==> config.mk <==
export PLATFORM = ihp-sg13g2
export DESIGN_NAME = ps2_scancode_decoder
export DESIGN_NICKNAME = d
export VERILOG_FILES = /design/src/rtl/ps2_scancode_decoder.sv
export SDC_FILE = /design/constraint.sdc
export NUM_CORES = 1
export LEC_CHECK = 0
export ABC_AREA = 0
export BUFFER_PORTS_ARGS = -buffer_cell sg13g2_buf_4
export CORE_ASPECT_RATIO = 1.5
export CORE_MARGIN = 25
export CORE_UTILIZATION = 62
export CTS_CLUSTER_DIAMETER = 150
export DETAILED_ROUTE_END_ITERATION = 12
export GPL_ROUTABILITY_DRIVEN = 0
export PLACE_DENSITY = 0.84
export RECOVER_POWER = 25
export SYNTH_ARGS = -nofsm -noshare
export SYNTH_HDL_FRONTEND = slang
export SYNTH_SLANG_ARGS = --single-unit
==> constraint.sdc <==
create_clock -name i_clk -period 3.2 [get_ports i_clk]
set_clock_uncertainty 0.05 [all_clocks]
set_input_delay 0.32 -clock i_clk [delete_from_list [all_inputs] [get_ports i_clk]]
set_output_delay 0.32 -clock i_clk [all_outputs]
set_load 0.02 [all_outputs]
==> src/rtl/ps2_scancode_decoder.sv <==
// PS/2 set-2 scancode decoder. Pulls raw codes from the receiver FIFO,
// tracks break/extended prefixes and modifier keys, translates a fixed key
// subset to ASCII and queues one event word per key into a small FIFO that
// the CPU drains over a STB/ACK bus.
module ps2_scancode_decoder #(
  parameter int FIFO_DEPTH = 8
) (
  input  logic        i_clk,
  input  logic        i_clrn,
  input  logic [7:0]  i_code_in,
  input  logic        i_code_ready,
  output logic        o_code_rdn,
  input  logic        i_stb,
  input  logic        i_we,
  input  logic [31:0] i_din,
  output logic        o_ack,
  output logic [31:0] o_dat,
  output logic        o_int
);

  localparam int AW = $clog2(FIFO_DEPTH);
  localparam logic [AW:0] FULL_CNT = (AW+1)'(FIFO_DEPTH);

  typedef enum logic [1:0] {
    IDLE   = 2'd0,
    POP    = 2'd1,
    DECODE = 2'd2,
    SETTLE = 2'd3
  } state_t;

  state_t      r_state;
  state_t      w_state_next;
  logic        w_latch;
  logic [7:0]  r_code;
  logic        r_ext;
  logic        r_brk;
  logic        r_lshift;
  logic        r_rshift;
  logic        r_ctrl;
  logic        r_alt;
  logic        r_caps;
  logic        r_stb_q;
  logic        r_ie;

  logic [21:0] r_mem [FIFO_DEPTH];
  logic [AW-1:0] r_wr_ptr;
  logic [AW-1:0] r_rd_ptr;
  logic [AW:0]   r_count;

  logic        w_empty;
  logic        w_full;
  logic        w_is_ext;
  logic        w_is_brk;
  logic        w_is_ignore;
  logic        w_is_event;
  logic        w_decoding;
  logic        w_lshift_n;
  logic        w_rshift_n;
  logic        w_ctrl_n;
  logic        w_alt_n;
  logic        w_caps_n;
  logic        w_shift_n;
  logic [7:0]  w_letter;
  logic [7:0]  w_other;
  logic [7:0]  w_ascii;
  logic [21:0] w_event;
  logic        w_rd;
  logic        w_wr;
  logic        w_flush;
  logic        w_push;
  logic        w_pop;
  logic        w_unused_din;

  assign w_empty = (r_count == '0);
  assign w_full  = (r_count == FULL_CNT);

  // Next-state logic and receiver pop strobe
  always_comb begin
    w_state_next = r_state;
    o_code_rdn   = 1'b1;
    w_latch      = 1'b0;
    unique case (r_state)
      IDLE: begin
        if (i_code_ready && !w_full) begin
          w_latch      = 1'b1;
          w_state_next = POP;
        end
      end
      POP: begin
        o_code_rdn   = 1'b0;
        w_state_next = DECODE;
      end
      DECODE:  w_state_next = SETTLE;
      SETTLE:  w_state_next = IDLE;
      default: w_state_next = IDLE;
    endcase
  end

  // State register
  always_ff @(posedge i_clk) begin
    if (!i_clrn) begin
      r_state <= IDLE;
    end else begin
      r_state <= w_state_next;
    end
  end

  // Code classification and post-update modifier values
  assign w_decoding  = (r_state == DECODE);
  assign w_is_ext    = (r_code == 8'hE0);
  assign w_is_brk    = (r_code == 8'hF0);
  assign w_is_ignore = (r_code == 8'hE1) || (r_code == 8'hAA) || (r_code == 8'hFA) ||
                       (r_code == 8'hEE) || (r_code == 8'hFE) || (r_code == 8'h00) ||
                       (r_code == 8'hFF);
  assign w_is_event  = !(w_is_ext || w_is_brk || w_is_ignore);

  assign w_lshift_n = (r_code == 8'h12) ? ~r_brk : r_lshift;
  assign w_rshift_n = (r_code == 8'h59) ? ~r_brk : r_rshift;
  assign w_ctrl_n   = (r_code == 8'h14) ? ~r_brk : r_ctrl;
  assign w_alt_n    = (r_code == 8'h11) ? ~r_brk : r_alt;
  assign w_caps_n   = (r_code == 8'h58 && !r_brk && !r_ext) ? ~r_caps : r_caps;
  assign w_shift_n  = w_lshift_n | w_rshift_n;

  // Lowercase letter / fixed-character lookup for the ASCII subset
  always_comb begin
    w_letter = 8'h00;
    w_other  = 8'h00;
    case (r_code)
      8'h1C: w_letter = 8'h61;  8'h32: w_letter = 8'h62;  8'h21: w_letter = 8'h63;
      8'h23: w_letter = 8'h64;  8'h24: w_letter = 8'h65;  8'h2B: w_letter = 8'h66;
      8'h34: w_letter = 8'h67;  8'h33: w_letter = 8'h68;  8'h43: w_letter = 8'h69;
      8'h3B: w_letter = 8'h6A;  8'h42: w_letter = 8'h6B;  8'h4B: w_letter = 8'h6C;
      8'h3A: w_letter = 8'h6D;  8'h31: w_letter = 8'h6E;  8'h44: w_letter = 8'h6F;
      8'h4D: w_letter = 8'h70;  8'h15: w_letter = 8'h71;  8'h2D: w_letter = 8'h72;
      8'h1B: w_letter = 8'h73;  8'h2C: w_letter = 8'h74;  8'h3C: w_letter = 8'h75;
      8'h2A: w_letter = 8'h76;  8'h1D: w_letter = 8'h77;  8'h22: w_letter = 8'h78;
      8'h35: w_letter = 8'h79;  8'h1A: w_letter = 8'h7A;
      8'h45: w_other = 8'h30;   8'h16: w_other = 8'h31;   8'h1E: w_other = 8'h32;
      8'h26: w_other = 8'h33;   8'h25: w_other = 8'h34;   8'h2E: w_other = 8'h35;
      8'h36: w_other = 8'h36;   8'h3D: w_other = 8'h37;   8'h3E: w_other = 8'h38;
      8'h46: w_other = 8'h39;
      8'h29: w_other = 8'h20;   8'h5A: w_other = 8'h0D;   8'h66: w_other = 8'h08;
      8'h76: w_other = 8'h1B;   8'h0D: w_other = 8'h09;
      default: ;
    endcase
  end

  // Letters shift to uppercase by clearing bit 5; breaks and E0 keys carry no ASCII
  assign w_ascii = (r_brk || r_ext) ? 8'h00 :
                   (w_letter != 8'h00) ? ((w_shift_n ^ w_caps_n) ? (w_letter & 8'hDF) : w_letter) :
                   w_other;

  assign w_event = {w_caps_n, w_alt_n, w_ctrl_n, w_shift_n, r_ext, r_brk, w_ascii, r_code};

  // Bus strobes act on the rising edge of STB only, so long strobes pop once
  assign w_rd    = i_stb && !i_we && !r_stb_q;
  assign w_wr    = i_stb && i_we && !r_stb_q;
  assign w_flush = w_wr && i_din[0];
  assign w_push  = w_decoding && w_is_event && !w_flush;
  assign w_pop   = w_rd && !w_empty;
  assign w_unused_din = ^i_din[31:2];

  // Code latch, prefix and modifier state, bus control registers
  always_ff @(posedge i_clk) begin
    if (!i_clrn) begin
      r_code   <= 8'h00;
      r_ext    <= 1'b0;
      r_brk    <= 1'b0;
      r_lshift <= 1'b0;
      r_rshift <= 1'b0;
      r_ctrl   <= 1'b0;
      r_alt    <= 1'b0;
      r_caps   <= 1'b0;
      r_stb_q  <= 1'b0;
      r_ie     <= 1'b0;
    end else begin
      r_stb_q <= i_stb;
      if (w_wr) begin
        r_ie <= i_din[1];
      end
      if (w_latch) begin
        r_code <= i_code_in;
      end
      if (w_decoding) begin
        if (w_is_ext) begin
          r_ext <= 1'b1;
        end else if (w_is_brk) begin
          r_brk <= 1'b1;
        end else begin
          r_ext <= 1'b0;
          r_brk <= 1'b0;
          if (w_is_event) begin
            r_lshift <= w_lshift_n;
            r_rshift <= w_rshift_n;
            r_ctrl   <= w_ctrl_n;
            r_alt    <= w_alt_n;
            r_caps   <= w_caps_n;
          end
        end
      end
    end
  end

  // Event storage; contents need no reset since occupancy is tracked separately
  always_ff @(posedge i_clk) begin
    if (w_push) begin
      r_mem[r_wr_ptr] <= w_event;
    end
  end

  // FIFO pointers and occupancy; flush overrides a simultaneous push or pop
  always_ff @(posedge i_clk) begin
    if (!i_clrn || w_flush) begin
      r_wr_ptr <= '0;
      r_rd_ptr <= '0;
      r_count  <= '0;
    end else begin
      if (w_push) begin
        r_wr_ptr <= r_wr_ptr + AW'(1);
      end
      if (w_pop) begin
        r_rd_ptr <= r_rd_ptr + AW'(1);
      end
      r_count <= r_count + {{AW{1'b0}}, w_push} - {{AW{1'b0}}, w_pop};
    end
  end

  assign o_ack = i_stb;
  assign o_dat = w_empty ? 32'h0 : {1'b1, 9'b0, r_mem[r_rd_ptr]};
  assign o_int = r_ie && !w_empty;

endmodule

==> results of run 1 <==
[sequential cells by signal, indices dropped and copies added, names as in the netlist, named ones only]
signal / flops
r_stb_q: 1
r_ie: 1
r_wr_ptr: 3
r_state: 2
r_ctrl: 1
r_lshift: 1
r_ext: 1
r_caps: 1
r_rshift: 1
r_rd_ptr: 3
r_code: 8
r_alt: 1
r_mem: 168
r_brk: 1
r_count: 4
[final cells by class]
type                    instances  area share (%)
repair buffers                130            5.39
flip-flops and latches        200            44.2
clock buffers                  49            6.79
clock inverters                 8           0.197
tie cells                     210            6.88
inverters                      15           0.377
multi-input cells             644            36.1
[layer usage]
layer	global-route usage, %	vias up	routed length [um]
Metal5	0	-	77
Metal4	0.328	8	1800
Metal3	12.8	306	13700
Metal2	24.7	3668	19500
Metal1	-	3953	-
[how the worst max path moves through the flow]
stage	from	end	slack, ps	cells past startpoint
6_report	r_code[0]	r_mem[4][12]	650	12
5_1_grt	r_code[0]	r_mem[4][12]	400	12
4_1_cts	r_code[0]	r_mem[6][7]	650	10
3_5_place_dp	r_code[0]	r_mem[4][12]	710	12
3_3_place_gp	r_code[0]	r_mem[6][7]	730	10
2_1_floorplan	flip-flop	o_dat[10]	1690	5
[worst register-to-register path: stages (launching register included)]
cell and delay, ps:
dfrbpq_1 250, buf_1 140, buf_1 130, inv_1 60, o21ai_1 90, a221oi_1 180
nor3_2 280, buf_1 230, nand3_1 460, buf_1 240, buf_1 170, nand2_1 70
o21ai_1 50
[per-stage QoR]
step | total power, mW | util (%)
floorplan | 3.86 | -
global placement | 3.93 | 68.0
detailed placement | 3.94 | 68.0
CTS | 6.19 | 73.1
global route | 6.35 | 72.9
finish | 6.20 | 72.9
[cell usage after synthesis (all sizes together)]
master | count | area share [%]
tiehi | 1 | 0.038
or4 | 1 | 0.075
nand3 | 28 | 1.3
tielo | 1 | 0.038
a21o | 3 | 0.20
a21oi | 39 | 1.9
mux4 | 42 | 8.3
inv | 15 | 0.44
nand3b | 3 | 0.20
xor2 | 5 | 0.38
nor2b | 22 | 1.1
dfrbpq | 200 | 51
nand2 | 125 | 4.7
nand2b | 32 | 1.5
o21ai | 100 | 4.7
nor2 | 40 | 1.6
and4 | 6 | 0.45
nor4 | 14 | 0.90
or3 | 2 | 0.13
nand4 | 18 | 1.0
nor3 | 14 | 0.69
a221oi | 3 | 0.23
xnor2 | 6 | 0.45
or2 | 10 | 0.47
and2 | 14 | 0.66
and3 | 2 | 0.13
mux2 | 108 | 10
buf | 107 | 7.3
a22oi | 7 | 0.39
[power breakdown]
group / internal [mW] / switching [mW]
Combinational: 0.159 / 0.241
Clock: 1.49 / 0.781
Sequential: 3.49 / 0.0352
[cells by family (layout without fill, tap and decap cells)]
logic type,after synthesis,in the layout
and+or+nand+nor,331,331
muxes,150,150
xor gates and xnor gates,11,11
AOI/OAI and AO/OA,152,152
other,2,210
DFF,200,200
buffers and inverters,122,202
==> qor.txt, run 1 <==
Cells after Synth -> 968
Min-delay worst type -> in2reg
Area grow syn2layout -> 14.5%
Tmin final -> 2550 ps
R2R Setup Slk -> 650 ps
Most frequent cells in the layout -> 200 x dfrbpq_1, 200 x tiehi, 125 x nand2_1
Tcrit/Tclk final -> 79.8%
Post-Place Setup Slack -> 709 ps
Vias -> 7935
Worst slew margin -> 61.9%
DR WL/cell -> 27.9 um
Vias in the first global route -> 8016
Initial antenna violation count -> 0
Crit. End Element -> flip-flop
Crit-path leading delay family -> buffers and inverters
Worst Setup Start Kind -> flip-flop
Placed Instances -> 1199
CTS resizes -> 0
LEAKAGE -> 660 nW
Seq/Total Area, Yosys -> 50.7%
CP max FO -> 8
Gr ovfl total -> 0
Reg2Reg Launch Point -> r_code[0]
Clk slew on worst S/H paths -> 30 ps
Status -> complete, but fails checks
Min-delay src -> i_stb
Synth warnings -> 1
Hold endpoint -> r_stb_q
# nets final -> 1295
# IOs -> 80
Max cap viols -> 0
Largest family of logic cells by synthesized area -> multiplexers
Cell Chain, Critical Path -> buf_1, buf_1, inv_1, o21ai_1, a221oi_1, nor3_2, buf_1, nand3_1, buf_1, buf_1, nand2_1, o21ai_1
Worst endpoint required time -> 3380 ps
Tap cells -> 0
GRT Util Overall -> 9.14%
Flip-flop and latch count after synthesis -> 200
Worst Setup Slack, final -> 648 ps
Max-fanout violation count -> 1
Reg-to-reg endpoint -> r_mem[4][12]
Critical path arrival -> 2730 ps
CTS hold repair buffers -> 0
H-tree Lvls -> 5
RSZ-0062 raised after global routing -> no
Xor/xnor share of the synthesized area -> 0.826%
Post-Layout Inst Area -> 0.0222 mm2
Post-Route WL -> 35000 um
Fmax -> 392 MHz
Hpwl dp -> 25500 um
Min-Delay Path Depth -> 3
CTS buffer count -> 49
Via-to-Cell Ratio -> 6.32
Die W -> 194 um
Critical setup path kind -> reg2reg
Core area -> 0.0304 mm2
Register Area -> 0.00980 mm2
CTS tree -> done
Buf+Inv Stages, Crit Path -> 6
Worst-case clock buffer depth -> 3
VDD IR max -> 0.00666 V
Worst-skew pair later-pin latency -> 370 ps
IO buf count -> 39
DRT iter0 DRCs -> 629
Simple-gate share of the synthesized area -> 14.9%
Finished Layout Cells -> 1256
Largest net degree at the start of global routing -> 17
Antenna diodes -> 0
Failing checks -> fanout limit
Mapped Area -> 0.0193 mm2
DRC -> 0
Critical path's largest stage delay -> 460 ps
Setup_tns -> 0 ps
Initial Util -> 63.7%
Most frequent cell on the critical path -> buf_1
Reg2Reg Depth -> 12
# clock sinks -> 200
# setup viols final -> 0
Final hold violation count -> 0
Pwr dens -> 280 mW/mm2
Fin Hold WS -> 74.5 ps
First-pass GRT wire length -> 54600 um
Fillers -> 1248
Setup Fix Bufs, Post-CTS -> 0
Die area -> 0.0517 mm2
DRT Pass-1 Iters -> 5
CP max stage cell -> nand3_1
Max Slew Vio Count -> 0
Post-synthesis compound-gate area fraction -> 7.36%
Mux cell area share after synthesis -> 18.4%
Rows -> 56
Post-synth cell types -> 40
Worst slew pin tran -> 956 ps
Area post-placement -> 0.0207 mm2
DIE HEIGHT -> 266 um
Share of cells above drive strength 1 -> 7.48%
Multi-input gate area -> 0.00801 mm2
Final ANT Viol Nets -> 0
Avg Cell Area, Syn -> 20.0 um2
Root Buffer -> buf_8
Note: power is estimated with default switching activity, not from simulation.
==> inputs of run 2 (changes only) <==
Settings changed: ABC_AREA 0 to 1, CORE_UTILIZATION 62 to 54, PLACE_DENSITY 0.84 to 0.78.
Clock period 3.2 ns to 2.1 ns, I/O delays scaled along.
==> qor.txt, run 2 <==
Sequential share of power -> 52.8% (was 56.8%)
Final ANT Viol Nets -> 0 (unchanged)
Crit. End Element -> output pin (was flip-flop)
Worst slew pin tran -> 495 ps (was 956 ps)
Tmin final -> 1920 ps
Cell Chain, Critical Path -> buf_2, buf_2, buf_1, nand2_1, o21ai_1, a21oi_1, a221oi_1, buf_4 (was buf_1, buf_1, inv_1, o21ai_1, a221oi_1, nor3_2, buf_1, nand3_1, buf_1, buf_1, nand2_1, o21ai_1)
Avg Cell Area, Syn -> 15.5 um2 (was 20.0 um2)
Post-Route WL -> 36400 um (was 35000 um)
Fmax -> 521 MHz
# nets final -> 1618 (was 1295)
RSZ-0062 raised after global routing -> no (unchanged)
Min-delay worst type -> in2reg (unchanged)
Count leader, synth -> dfrbpq_1 (unchanged)
DIE HEIGHT -> 281 um (was 266 um)
Worst Setup Start Kind -> flip-flop (unchanged)
CTS tree -> done (unchanged)
Antenna diodes -> 0 (unchanged)
Mapped Area -> 0.0192 mm2 (was 0.0193 mm2)
Post-Layout Inst Area -> 0.0227 mm2 (was 0.0222 mm2)
Worst-skew pair later-pin latency -> 370 ps (about the same)
H-tree Lvls -> 5 (unchanged)
Hpwl dp -> 27700 um (was 25500 um)
Ranking of synthesized cells by area -> dfrbpq_1 51%, o21ai_1 8.1%, a21oi_1 7.0% (was dfrbpq_1 51%, mux2_1 10%, mux4_1 8.3%)
First-pass GRT wire length -> 57500 um (was 54600 um)
Flip-flop and latch count after synthesis -> 200 (unchanged)
Setup_tns -> 0 ps (unchanged)
Largest Register -> r_mem (unchanged)
DR WL/cell -> 23.1 um (was 27.9 um)
Worst slew margin -> 80.3% (was 61.9%)
Seq/Total Area, Yosys -> 51.0% (was 50.7%)
Largest net degree at the start of global routing -> 17 (unchanged)
Core area -> 0.0347 mm2 (was 0.0304 mm2)
Rows -> 60 (was 56)
Power share of the combinational group -> 15.7% (was 6.5%)
Critical setup path kind -> reg2out (was reg2reg)
Cells after Synth -> 1239 (was 968)
Vias in the first global route -> 8868 (was 8016)
Initial Util -> 55.3% (was 63.7%)
Regs by FF count -> r_mem x168, r_code x8, r_count x4 (unchanged)
Worst-case clock buffer depth -> 3 (unchanged)
DRC -> 0 (unchanged)
Area post-placement -> 0.0211 mm2 (was 0.0207 mm2)
Pwr dens -> 477 mW/mm2 (was 280 mW/mm2)
Status -> complete, but fails checks (unchanged)
Final hold violation count -> 0 (unchanged)
Clk network pwr share -> 31.6% (was 36.7%)
IO buf count -> 39 (unchanged)
Most frequent cells in the layout -> 200 x tiehi, 198 x dfrbpq_1, 185 x nand2_1 (was 200 x dfrbpq_1, 200 x tiehi, 125 x nand2_1)
CP max FO -> 8 (unchanged)
Most frequent cell on the critical path -> buf_2 (was buf_1)
Clk slew on worst S/H paths -> 30 ps (about the same)
Max Slew Vio Count -> 0 (unchanged)
Max cap viols -> 0 (unchanged)
Max-fanout violation count -> 1 (unchanged)
Initial antenna violation count -> 0 (unchanged)
Failing checks -> fanout limit (unchanged)
Synth warnings -> 1 (unchanged)
# setup viols final -> 0 (unchanged)
Worst endpoint required time -> 1840 ps (was 3380 ps)
Share of cells above drive strength 1 -> 11.2% (was 7.48%)
Critical path arrival -> 1660 ps (was 2730 ps)
DRT Pass-1 Iters -> 5 (unchanged)
# clock sinks -> 200 (unchanged)
DRT iter0 DRCs -> 634 (was 629)
Post-Place Setup Slack -> 140 ps (was 709 ps)
Sw frac -> 22.2% (was 17.1%)
Final core occ -> 65.5% (was 72.9%)
Cell taking the most area after synthesis -> dfrbpq_1 (unchanged)
Root Buffer -> buf_8 (unchanged)
Max reg flops -> 168 (unchanged)
Commonest cells in the netlist -> 200 x dfrbpq_1, 184 x nand2_1, 171 x o21ai_1 (was 200 x dfrbpq_1, 124 x nand2_1, 108 x mux2_1)
GRT Util Overall -> 8.47% (was 9.14%)
VDD IR max -> 0.00961 V (was 0.00666 V)
Die area -> 0.0573 mm2 (was 0.0517 mm2)
Worst Setup Slack, final -> 181 ps (was 648 ps)
Post-synth cell types -> 34 (was 40)
Most common cell after layout, fill and taps aside -> tiehi
Critical path's largest stage delay -> 250 ps (was 460 ps)
Top cell type's share of synthesized area -> 51.0% (was 50.7%)
Tap cells -> 0 (unchanged)
Die W -> 204 um (was 194 um)
Area grow syn2layout -> 18.4% (was 14.5%)
Gr ovfl total -> 0 (unchanged)
CTS buffer count -> 49 (unchanged)
Finished Layout Cells -> 1579 (was 1256)
Net switching power -> 2.41 mW (was 1.06 mW)
Top routing layer used -> Metal4 (was Metal5)
Routed wl Metal4 -> 2430 um (was 1800 um)
Tcrit/Tclk final -> 91.4%
Top FF cell, synth -> dfrbpq_1 (unchanged)
CP max stage cell -> dfrbpq_2 (was nand3_1)
LEAKAGE -> 876 nW (was 660 nW)
Int Pwr -> 8.45 mW (was 5.14 mW)
Metal3 wire len -> 13500 um (was 13700 um)
Via-to-Cell Ratio -> 5.81 (was 6.32)
Metal2 Routed Length -> 20500 um (was 19500 um)
Vias -> 9181 (was 7935)
Placed Instances -> 1508 (was 1199)
# IOs -> 80 (unchanged)
## run 2: cell types whose count changed after synthesis, moves of 17 or more
cell / change
a21oi_1: +111
inv_1: +111
mux2_1: -80
o21ai_1: +71
nor2_1: +62
nand2_1: +60
mux4_1: -42
nand3_1: -19
a221oi_1: +18
nand2b_1: -17
## run 2: power groups by stage
stage | clock network, mW | logic (mW) | registers, mW
floorplan | 0 | 1.19 | 5.71
global placement | 0 | 1.67 | 5.76
detailed placement | 0 | 1.70 | 5.77
CTS | 3.46 | 1.72 | 5.73
global route | 3.61 | 1.88 | 5.76
finish | 3.43 | 1.70 | 5.73
## run 2: final cells by class
class	instances	area, um2
fillers	1754	12000
inverters	153	938
clock inverters	8	43.5
repair buffers	173	1690
multi-input cells	786	7250
clock buffers	49	1500
flip-flops and latches	200	9800
tie cells	210	1520
## run 2: cell families (layout without fill, tap and decap cells)
group / after synthesis / after routing / synth area share (%)
mux: 28 / 28 / 2.64
flops: 200 / 200 / 51.0
compound gates: 377 / 377 / 19.0
xor+xnor: 6 / 6 / 0.453
buf+inv: 251 / 383 / 11.0
simple gates: 375 / 375 / 15.8
other cells: 2 / 210 / 0.0756
## run 2: routing by layer
layer / track usage (%) / up-vias
Metal1: - / 4688
Metal2: 23.6 / 4136
Metal3: 11.3 / 357
Metal4: 0.332 / 0
Metal5: 0 / -
## run 2: final timing paths
path / start / to / slack, ps / cells after the start
max: flip-flop / o_dat[14] / 180 / 8
min: i_code_in[3] / r_code[3] / 20 / 3
max reg2reg: r_code[6] / r_mem[4][12] / 190 / 12
min reg2reg: r_mem[1][16] / r_mem[1][16] / 240 / 2
## run 2: per-stage QoR
step                      power [mW]  hold WS (ps)
after global placement          7.44           225
after global routing            11.3          3.93
final                           10.9          16.4
after detailed placement        7.47           231
after floorplan                 6.90           213
after CTS                       10.9         0.449
## run 2: worst max-delay path: cells and delay by family, from the launching register on
kind	cells	cell delay, ps
DFF	1	250
and+or+nand+nor	1	80
buffers and inverters	4	610
AOI/OAI and AO/OA	3	350
## run 2: repair_timing
action,4_1_cts,5_1_grt
hold buffers,11,0
pin swaps,0,1
cloned,0,0
endpoints found under the hold margin,16,0
gates resized for setup,1,5
endpoints found under the setup margin,1,32
setup buffers,0,3
==> inputs of run 3 (changes only) <==
Settings changed: ABC_AREA 1 to default.
==> qor.txt, run 3 (synthesis gave the netlist of run 1 again) <==
Status -> complete, but fails checks (unchanged)
Failing checks -> fanout limit (unchanged)
Final hold violation count -> 0 (unchanged)
Gr ovfl total -> 0 (unchanged)
CTS tree -> done (unchanged)
Regs by FF count -> r_mem x168, r_code x8, r_count x4 (unchanged)
# setup viols final -> 0 (unchanged)
Metal3 wire len -> 13100 um (was 13500 um)
LEAKAGE -> 913 nW (was 876 nW)
VDD IR max -> 0.00726 V (was 0.00961 V)
DRC -> 0 (unchanged)
Largest net degree at the start of global routing -> 17 (unchanged)
Max reg flops -> 168 (unchanged)
H-tree Lvls -> 5 (unchanged)
Fmax -> 497 MHz (was 521 MHz)
Metal2 Routed Length -> 20100 um (was 20500 um)
Tmin final -> 2010 ps (was 1920 ps)
GRT Util Overall -> 8.13% (was 8.47%)
Reg2Reg Launch Point -> r_code[0] (was r_code[6])
Routed wl Metal4 -> 2020 um (was 2430 um)
Top routing layer used -> Metal5 (was Metal4)
Placed Instances -> 1223 (was 1508)
Tap cells -> 0 (unchanged)
Initial antenna violation count -> 0 (unchanged)
Initial Util -> 55.3% (about the same)
Tot Pwr -> 9.45 mW (was 10.9 mW)
First-pass GRT wire length -> 54700 um (was 57500 um)
Die W -> 205 um (was 204 um)
Most frequent cell on the critical path -> buf_1 (was buf_2)
Core area -> 0.0349 mm2 (was 0.0347 mm2)
Setup crit start -> r_code[0]
DRT iter0 DRCs -> 579 (was 634)
Vias -> 7865 (was 9181)
DRT Pass-1 Iters -> 5 (unchanged)
# nets final -> 1332 (was 1618)
Area grow syn2layout -> 16.6% (was 18.4%)
Clk slew on worst S/H paths -> 30 ps (about the same)
Max-fanout violation count -> 1 (unchanged)
Worst Setup Start Kind -> flip-flop (unchanged)
RSZ-0062 raised after global routing -> no (unchanged)
Worst endpoint required time -> 2310 ps (was 1840 ps)
CP max stage cell -> a221oi_1 (was dfrbpq_2)
Die area -> 0.0576 mm2 (was 0.0573 mm2)
Final ANT Viol Nets -> 0 (unchanged)
DR WL/cell -> 27.3 um (was 23.1 um)
Crit-path leading delay family -> buffers and inverters (unchanged)
Post-Route WL -> 35300 um (was 36400 um)
Tcrit/Tclk final -> 95.8% (was 91.4%)
CTS buffer count -> 49 (unchanged)
Antenna diodes -> 0 (unchanged)
Hpwl dp -> 25900 um (was 27700 um)
Max Slew Vio Count -> 0 (unchanged)
Root Buffer -> buf_8 (unchanged)
DIE HEIGHT -> 282 um (was 281 um)
# clock sinks -> 200 (unchanged)
Rows -> 60 (unchanged)
Vias in the first global route -> 7817 (was 8868)
Pwr dens -> 419 mW/mm2 (was 477 mW/mm2)
Cell Chain, Critical Path -> nor2_2, nand4_1, a221oi_1, nor3_2, buf_1, nand3_1, buf_1, buf_1, buf_1, mux2_1 (was buf_2, buf_2, buf_1, nand2_1, o21ai_1, a21oi_1, a221oi_1, buf_4)
Via-to-Cell Ratio -> 6.08 (was 5.81)
# IOs -> 80 (unchanged)
Critical path arrival -> 2220 ps (was 1660 ps)
Final core occ -> 64.5% (was 65.5%)
Worst-skew pair later-pin latency -> 370 ps (about the same)
Critical path's largest stage delay -> 290 ps (was 250 ps)
Critical setup path kind -> reg2reg (was reg2out)
Largest Register -> r_mem (unchanged)
Buf+Inv Stages, Crit Path -> 4 (unchanged)
Min-delay src -> i_code_in[6] (was i_code_in[3])
Worst slew margin -> 80.2% (was 80.3%)
Most frequent cells in the layout -> 200 x dfrbpq_1, 200 x tiehi, 125 x nand2_1 (was 200 x tiehi, 198 x dfrbpq_1, 185 x nand2_1)
Min-delay worst type -> in2reg (unchanged)
Share of cells above drive strength 1 -> 8.35% (was 11.2%)
IO buf count -> 39 (unchanged)
CP max FO -> 8 (unchanged)
Crit. End Element -> flip-flop (was output pin)
Worst-case clock buffer depth -> 3 (unchanged)
Worst slew pin tran -> 497 ps (was 495 ps)
Setup_tns -> 0 ps (unchanged)
Finished Layout Cells -> 1293 (was 1579)
Max cap viols -> 0 (unchanged)
## run 3: worst register-to-register path, stage delays in order, from the launching register on
cell and delay, ps:
dfrbpq_1 240, nor2_2 180, nand4_1 190, a221oi_1 290, nor3_2 100, buf_1 140, nand3_1 60, buf_1 220
buf_1 140, buf_1 130, mux2_1 180
## run 3: worst paths after layout
kind,endpoint,slack [ps],depth (start not counted)
setup reg to reg,r_mem[3][20],90,10
hold / removal,r_code[6],50,3
setup / recovery,r_mem[3][20],90,10
hold reg to reg,r_mem[2][11],230,2
## run 3: per-stage QoR
stage               hold slack, ps  setup slack [ps]  instance area (um2)
floorplan                      210               608                20800
global placement               220               165                20900
detailed placement             226               121                20900
CTS                           34.4               108                22500
global route                  15.4              7.75                22500
finish                        52.2              87.6                22500
## run 3: power by group
group,total (mW),switching [mW],internal (mW)
combinational,0.625,0.367,0.258
clock,3.46,1.18,2.27
sequential,5.37,0.0553,5.31
total,9.45,1.61,7.84
## run 3: repair_timing
action,CTS,global route
resized for setup,0,1
hold endpoints to repair,8,0
hold buffers,7,0
setup buffers,0,6
endpoints found under the setup margin,0,16
## run 3: final cells by class
type	instances	area, um2
timing repair buffer	167	1560
multi-input combinational	644	8030
tie	210	1520
sequential	200	9800
inverter	15	85.3
clock buffer	49	1500
fill	1661	12400
clock inverter	8	43.5
## run 3: metal layers
metal	GRT usage, %	vias to the layer above
Metal1	-	4031
Metal2	22.8	3563
Metal3	10.7	262
Metal4	0.362	9
Metal5	0	-
